<file path="config.mk">
export PLATFORM = asap7
export DESIGN_NAME = clock_divider_bank
export DESIGN_NICKNAME = d
export VERILOG_FILES = /design/src/rtl/clock_divider_bank.sv
export SDC_FILE = /design/constraint.sdc
export NUM_CORES = 1
export LEC_CHECK = 0
export BUFFER_PORTS_ARGS = -buffer_cell BUFx2_ASAP7_75t_R
export CAP_MARGIN = 5
export CELL_PAD_IN_SITES_DETAIL_PLACEMENT = 1
export CELL_PAD_IN_SITES_GLOBAL_PLACEMENT = 1
export CORE_MARGIN = 1
export CORE_UTILIZATION = 35
export CORNER = WC
export CTS_BUF_LIST = BUFx16f_ASAP7_75t_R
export DETAILED_ROUTE_END_ITERATION = 10
export PLACE_DENSITY_LB_ADDON = 0.25
export SLEW_MARGIN = 25
export SYNTH_ARGS = -nofsm -noshare
export SYNTH_HDL_FRONTEND = slang
export SYNTH_SLANG_ARGS = --single-unit
export TNS_END_PERCENT = 50
</file>
<file path="constraint.sdc">
# times in ps, capacitances in fF
create_clock -name clock -period 1550 [get_ports clock]
set_input_delay 155 -clock clock [delete_from_list [all_inputs] [get_ports clock]]
set_output_delay 155 -clock clock [all_outputs]
set_load 3 [all_outputs]
</file>
<file path="src/rtl/clock_divider_bank.sv">
// Bank of NUM_CH independent programmable dividers producing 50% divided clocks
// or one-cycle strobes, with per-channel run-time divisor/mode and a global phase clear.
module clock_divider_bank #(
    parameter int          NUM_CH      = 4,
    parameter int          WIDTH       = 25,
    parameter int          CH_BITS     = 2,
    parameter int unsigned DEFAULT_DIV = 25000000
) (
    input  logic               clock,
    input  logic               reset,
    input  logic [NUM_CH-1:0]  en,
    input  logic               sync_clr,
    input  logic               wr_en,
    input  logic [CH_BITS-1:0] wr_ch,
    input  logic [WIDTH-1:0]   wr_div,
    input  logic               wr_mode,
    output logic [NUM_CH-1:0]  div_out,
    output logic [NUM_CH-1:0]  tick
);

    localparam logic [WIDTH-1:0]   DEF_DIV  = WIDTH'(DEFAULT_DIV);
    localparam logic [WIDTH-1:0]   ONE      = WIDTH'(1);
    localparam logic [CH_BITS:0]   NUM_CH_W = (CH_BITS + 1)'(NUM_CH);

    // Writes to channel indices beyond the bank must not alias onto a real channel.
    logic wr_valid;
    assign wr_valid = wr_en && ({1'b0, wr_ch} < NUM_CH_W);

    for (genvar i = 0; i < NUM_CH; i++) begin : g_ch
        logic [WIDTH-1:0] div_q,   div_d;
        logic [WIDTH-1:0] count_q, count_d;
        logic             mode_q,  mode_d;
        logic             out_q,   out_d;
        logic             tick_q,  tick_d;
        logic             wr_hit;
        logic             terminal;

        assign wr_hit   = wr_valid && (wr_ch == CH_BITS'(i));
        assign terminal = (count_q == div_q - ONE);

        // NOTE: every next-state signal gets a default before any branch, so no latch is inferred.
        always_comb begin
            div_d   = div_q;
            mode_d  = mode_q;
            count_d = count_q;
            out_d   = out_q;
            tick_d  = 1'b0;
            if (sync_clr) begin
                count_d = '0;
                out_d   = 1'b0;
            end else if (wr_hit) begin
                div_d   = wr_div;
                mode_d  = wr_mode;
                count_d = '0;
                out_d   = 1'b0;
            end else if (div_q == '0) begin
                count_d = '0;
                out_d   = 1'b0;
            end else if (en[i]) begin
                if (terminal) begin
                    count_d = '0;
                    tick_d  = 1'b1;
                    out_d   = mode_q ? 1'b1 : ~out_q;
                end else begin
                    count_d = count_q + ONE;
                    out_d   = mode_q ? 1'b0 : out_q;
                end
            end
        end

        // NOTE: sequential state uses non-blocking assignments so all channels update from the same pre-edge values.
        always_ff @(posedge clock or posedge reset) begin
            if (reset) begin
                div_q   <= DEF_DIV;
                mode_q  <= 1'b0;
                count_q <= '0;
                out_q   <= 1'b0;
                tick_q  <= 1'b0;
            end else begin
                div_q   <= div_d;
                mode_q  <= mode_d;
                count_q <= count_d;
                out_q   <= out_d;
                tick_q  <= tick_d;
            end
        end

        assign div_out[i] = out_q;
        assign tick[i]    = tick_q;
    end

endmodule

</file>
==> run_results.csv, run 1 <==
group,metric,value,unit
outcome,status,"finished clean",
global_route,grt_pass1_vias,12700,
clock_tree,ctsResizeCount,0,
synthesis,synth_seq_cells,212,
setup_path,setup.worst_path.end,"g_ch[3].count_q[24]",
setup_path,r2r_slack,787,ps
synthesis,synthTopCellsByArea,"DFFASRHQNx1 (39%), XNOR2x2 (8.4%), XOR2x2 (6.7%), NAND2x1 (6.2%), OA21x2 (5.6%)",
synthesis,synth.top_cell.area_share,39.2,%
setup_path,cp_max_fo,16,
floorplan,rows,89,
layout,drive_gt1_share,31.3,%
synthesis,synth_cells,1404,
power,power_frac_seq,41.0,%
setup_path,critPathArrivalTime,828,ps
sta,worstMarginPinSlew,220,ps
power,leakagePower,2260,nW
layout,syn_to_final_growth,10.4,%
sta,final-hold-violation-count,0,
synthesis,ys_types,42,
setup_path,reg2reg_depth,8,
global_route,grt.total_usage,8.24,%
synthesis,yosysWarnings,1,
setup_path,crit_start,"g_ch[3].div_q[1]",
placed_design,globalplace.congestion,0.545,
detailed_routing,vias,13800,
placed_design,place_hpwl,3.53,mm
setup_path,cp.required,1616,ps
clock_tree,h-tree-depth,1,
detailed_routing,drt_first_pass_iters,4,
sta,slew_headroom,31.1,%
global_route,grt_first_pass_wirelength,7.18,mm
layout,n_antenna_cell,0,
setup_path,end_kind,"flip-flop",
detailed_routing,drtIter0Drc,228,
sta,setup_tns,0,ps
clock_tree,cts_num_sinks,212,
power,internal_power,0.218,mW
layout,n_fill_cell,3323,
detailed_routing,m2_length,1.90,mm
sta,setup_viol,0,
synthesis,ys_seq_area_share,39.2,%
sta,grt_setup_unrepaired,"false",
floorplan,die_h,26.2,um
setup_path,critPathLaunchType,"flip-flop",
power,ir_drop,0.614,mV
synthesis,syn-cell-area,205,um2
detailed_routing,viasPerCell,7.64,
synthesis,syn_avg_cell_area,0.146,um2
clock_tree,cts_made_buffers,16,
floorplan,ios,44,
synthesis,synth_area_leader_cell,"DFFASRHQNx1",
setup_path,r2r_end,"g_ch[3].count_q[24]",
sta,maxSlewViolCount,0,
layout,nNetsFinal,1659,
sta,max_clock_freq,1.31,GHz
power,power.switching,0.105,mW
setup_path,worstSetupPathType,"reg2reg",
detailed_routing,routedWlPerCell,2.60,um
worst_hold_path,worstHoldPathType,"in2async",
sta,fin_crit_sh,49.2,%
sta,holdWs,85.1,ps
run,max_cap_violations,0,
global_route,overflow,0,
clock_tree,cts_max_path_buffers,3,
global_route,grt_max_degree,63,
detailed_routing,route.m3.wl,2.50,mm
power,power.density,1440,mW/mm2
floorplan,initial_core_util,35.3,%
floorplan,core-area,580,um2
clock_tree,cts_hold_buf,0,
placed_design,numPortBuffers,43,
clock_tree,cts_tree,"built",
detailed_routing,route.antenna.remaining_nets,0,
detailed_routing,wl_m4,202,um
power,switching_share,32.3,%
clock_tree,clockRootBuffer,"BUFx16f",
floorplan,die_area,686,um2
sta,fin_crit,763,ps
floorplan,fp.dieW,26.2,um
clock_tree,clk_pin_slew,21,ps
setup_path,timing.rr.start,"g_ch[3].div_q[1]",
detailed_routing,wl,4.71,mm
detailed_routing,route.detailed.drc,0,
clock_tree,clk_latency,98,ps
power,clockPowerShare,33.4,%
power,p_comb_share,25.6,%
clock_tree,cts_setup_buffers,0,
sta,worst_clock_skew,9.32,ps
## critical path, cell delays in order (launching register included)
cell	delay [ps]
DFFASRHQNx1	124
AND5x2	108
AND4x2	90
AOI211x1	85
OR2x2	64
OR5x1	93
OR5x1	82
XOR2x2	55
AND2x4	26
## how the worst min path moves through the flow
stage	cells past startpoint	slack (ps)	to
2_1_floorplan	2	100	g_ch[0].mode_q
3_3_place_gp	2	104	g_ch[0].mode_q
3_5_place_dp	2	106	g_ch[0].mode_q
4_1_cts	2	83	g_ch[1].count_q[12]
5_1_grt	2	85	g_ch[1].count_q[12]
6_report	2	85	g_ch[1].count_q[12]
## routing by layer
layer  track usage (%)  part of all wire (%)
M5                1.26                   2.0
M4                1.10                   4.3
M2                19.0                    40
M3                18.3                    53
M7                   0                     0
M6                   0                     0
## Yosys cell counts, drive strengths merged
library cell / count
XNOR2: 108
XOR2: 86
OA31: 3
TIEHI: 1
AOI211: 5
NOR2: 30
INV: 77
NAND2: 146
OAI22: 1
AND5: 41
OR2: 18
NOR3: 5
DFFASRHQN: 212
OA22: 1
OA211: 11
AO21: 30
BUF: 73
OR4: 35
AND4: 70
AO32: 3
AND2: 72
OR5: 15
AOI21: 18
OR3: 61
OAI21: 28
MAJ: 2
AO31: 3
OA21: 112
OA222: 1
AOI221: 2
AO211: 1
AND3: 117
AOI22: 2
AO22: 2
NAND3: 12
## state kept, by name (all words and copies together), names as in the netlist
register / count
g_ch.count_q: 100
g_ch.div_q: 100
g_ch.mode_q: 4
g_ch.out_q: 4
g_ch.tick_q: 4
## power by group through the flow
stage                     Sequential [mW]  Combinational (mW)  Clock (mW)
after detailed placement            0.135              0.0819           0
after global routing                0.135              0.0872       0.115
after floorplan                     0.128              0.0771           0
after CTS                           0.134              0.0823       0.111
after global placement              0.135              0.0811           0
final                               0.133              0.0831       0.109
## placed cells by master, fill, tap and decap left out, drive strengths merged, types with 2 or more instances in the layout
cell type,instances
OR3,61
NOR2,30
AND5,41
AO22,2
OR2,18
OA211,11
DFFASRHQN,212
XOR2,86
AOI221,2
AO32,3
AOI21,18
AND3,117
AOI211,5
OR5,15
AOI22,2
XNOR2,108
NAND3,12
AND2,72
AND4,70
TIEHI,212
OR4,35
OA21,112
AO31,3
OAI21,28
OA31,3
BUF,80
NAND2,146
INV,85
AO21,30
NOR3,5
MAJ,2
## metrics by stage
| step | util [%] | setup slack, ps | instances | total power, mW | area, um2 |
|---|---|---|---|---|---|
| finish | 39.0 | 787 | 1809 | 0.325 | 226 |
| global placement | 37.5 | 795 | 1771 | 0.216 | 218 |
| CTS | 38.7 | 775 | 1799 | 0.327 | 224 |
| global route | 39.0 | 764 | 1809 | 0.337 | 226 |
| floorplan | - | 685 | 1615 | 0.205 | 214 |
| detailed placement | 37.6 | 778 | 1773 | 0.217 | 218 |
## cell families (layout without fill, tap and decap cells)
logic type	Yosys count	count (layout)	share of synthesized area, %
buf+inv	150	166	4.36
compound gates	223	223	12.2
simple gates	622	622	28.9
other cells	1	212	0.0213
fa+ha+maj	2	2	0.128
xor+xnor	194	194	15.2
flops	212	212	39.2
## final cells by class
class / instances / area, um2 / share of cell area, %
tie: 212 / 9.27 / 4.10
multi-input combinational: 1041 / 116 / 51.1
timing repair buffer: 63 / 6.17 / 2.73
clock buffer: 17 / 5.45 / 2.41
clock inverter: 9 / 0.816 / 0.361
tap: 178 / 5.19 / 2.29
sequential: 212 / 80.4 / 35.5
inverter: 77 / 3.44 / 1.52
(Power assumes the default switching activity.)
==> run 2, diff against run 1 <==
==> constraint.sdc (replaced) <==
# times in ps, capacitances in fF
create_clock -name clock -period 640 [get_ports clock]
set_input_delay 64 -clock clock [delete_from_list [all_inputs] [get_ports clock]]
set_output_delay 64 -clock clock [all_outputs]
set_load 3 [all_outputs]
==> run 2 against run 1 <==
  * Clock skew down 0.51 ps
  * Worst setup slack worse by 770 ps
  * Count of clock-buffer cells in the layout shrank 2
  * Clock power is 120% higher
==> run_results.csv, run 2 (synthesis gave the netlist of run 1 again) <==
group,metric,value,unit
outcome,status,"finished clean",
layout,drive_gt1_share,37.2,%
global_route,grt_max_degree,68,
layout,layout_common_cells,"DFFASRHQNx1 (212), TIEHIx1 (212), BUFx2 (192)",
layout,nNetsFinal,1815,
setup_path,critPathArrivalTime,689,ps
sta,grt_setup_unrepaired,"true",
power,ir_drop,1.36,mV
global_route,grt.total_usage,8.67,%
sta,maxSlewViolCount,0,
setup_path,path_common_cell,"OR5x1",
detailed_routing,route.antenna.remaining_nets,0,
clock_tree,cts_tree,"built",
placed_design,place_hpwl,3.76,mm
power,leakagePower,2450,nW
sta,setup_viol,0,
sta,worstMarginPinSlew,202,ps
detailed_routing,viasPerCell,7.48,
global_route,grt_first_pass_wirelength,7.56,mm
detailed_routing,route.detailed.drc,0,
sta,final-hold-violation-count,0,
placed_design,numPortBuffers,43,
worst_hold_path,worstHoldPathType,"in2reg",
floorplan,ios,44,
sta,worst_clock_skew,8.81,ps
clock_tree,clk_latency,96,ps
floorplan,die_area,686,um2
setup_path,cp_max_fo,6,
detailed_routing,drtIter0Drc,319,
setup_path,cp_top_family,"simple AND/OR/NAND/NOR gates",
setup_path,cp_num_buf_inv,0,
clock_tree,cts_max_path_buffers,3,
placed_design,globalplace.congestion,0.585,
detailed_routing,vias,14700,
setup_path,slowest_stage,"DFFASRHQNx1",
run,max_cap_violations,0,
layout,syn_to_final_growth,15.4,%
detailed_routing,routedWlPerCell,2.52,um
sta,max_clock_freq,1.60,GHz
floorplan,rows,89,
layout,n_fill_cell,3522,
setup_path,end_kind,"flip-flop",
detailed_routing,wl,4.95,mm
setup_path,crit_chain,"AND5x2 > AND4x2 > AOI211x1 > OR2x2 > OR5x1 > OR5x1 > XOR2x2 > AND2x4",
setup_path,critPathLaunchType,"flip-flop",
floorplan,core-area,580,um2
clock_tree,clockRootBuffer,"BUFx16f",
clock_tree,clk_pin_slew,22,ps
sta,setup_tns,0,ps
power,power.density,3360,mW/mm2
sta,slew_headroom,37.0,%
power,power,0.794,mW
layout,reg.largest.list,"g_ch.count_q x100, g_ch.div_q x100",
floorplan,die_h,26.2,um
setup_path,worstSetupPathType,"reg2reg",
sta,holdWs,7.38,ps
clock_tree,cts_made_buffers,15,
setup_path,cp.required,703,ps
setup_path,cp_slowest_stage_delay,107,ps
global_route,grt_pass1_vias,13700,
clock_tree,h-tree-depth,1,
clock_tree,cts_num_sinks,212,
sta,fin_crit_sh,97.8,%
layout,n_antenna_cell,0,
sta,fin_crit,626,ps
floorplan,fp.dieW,26.2,um
detailed_routing,drt_first_pass_iters,4,
floorplan,initial_core_util,35.3,%
global_route,overflow,0,
## run 2: cell count changes in the layout (fill, tap and decap cells not counted), sizes merged
cell	change
AND5	+1
BUF	+153
CKINVDC	-1
INV	-1
OA21	+1
## run 2: worst paths after layout
kind	start	endpoint	slack, ps	cells past startpoint
min	en[2]	g_ch[2].tick_q	7	2
min in group asynchronous	reset	g_ch[1].count_q[11]	21	3
max reg2reg	g_ch[3].div_q[2]	g_ch[3].count_q[24]	14	8
max	g_ch[3].div_q[2]	g_ch[3].count_q[24]	14	8
min reg2reg	g_ch[1].out_q	g_ch[1].out_q	111	2
max in group asynchronous	reset	g_ch[0].div_q[24]	386	4
## run 2: cell type report
cell class | count | area [um2] | area share, %
multi-input cells | 1043 | 116 | 49.1
clock buffers | 15 | 4.81 | 2.03
well taps | 178 | 5.19 | 2.20
inverters | 77 | 3.51 | 1.49
tie cells | 212 | 9.27 | 3.92
clock inverters | 7 | 0.394 | 0.166
repair buffers | 218 | 16.9 | 7.14
flip-flops and latches | 212 | 80.4 | 34.0
## run 2: metrics by stage
stage                     util [%]  setup slack [ps]  instances  instance area, um2
after CTS                     40.4              7.22       1946                 234
after detailed placement      39.5             -1.16       1921                 229
after floorplan                  -             -38.0       1615                 214
after global placement        39.5              6.68       1921                 229
final                         40.8              13.9       1962                 236
after global routing          40.8             -1.88       1962                 236
## run 2: power by group
group / internal, mW / total, mW / switching (mW) / leakage (nW)
clock network: 0.128 / 0.241 / 0.112 / 111
registers: 0.266 / 0.291 / 0.0246 / 480
logic: 0.137 / 0.261 / 0.123 / 1860
## run 2: timing repair
action | CTS | global route
endpoints found under the setup margin | 11 | 36
hold buffers | 2 | 0
setup buffers | 0 | 13
hold endpoints to repair | 11 | 0
gates cloned | 1 | 1
gates resized for setup | 0 | 14
pin swaps | 0 | 8
## run 2: routing by layer
| metal | routed length (um) | up-vias | global-route usage (%) | part of all wire, % |
|---|---|---|---|---|
| M7 | 0 | - | 0 | 0 |
| M6 | 0 | 0 | 0 | 0 |
| M5 | 74 | 0 | 1.19 | 1.5 |
| M4 | 245 | 63 | 1.14 | 5.0 |
| M3 | 2530 | 483 | 18.4 | 51 |
| M2 | 2090 | 8688 | 21.3 | 42 |
| M1 | - | 5447 | - | - |
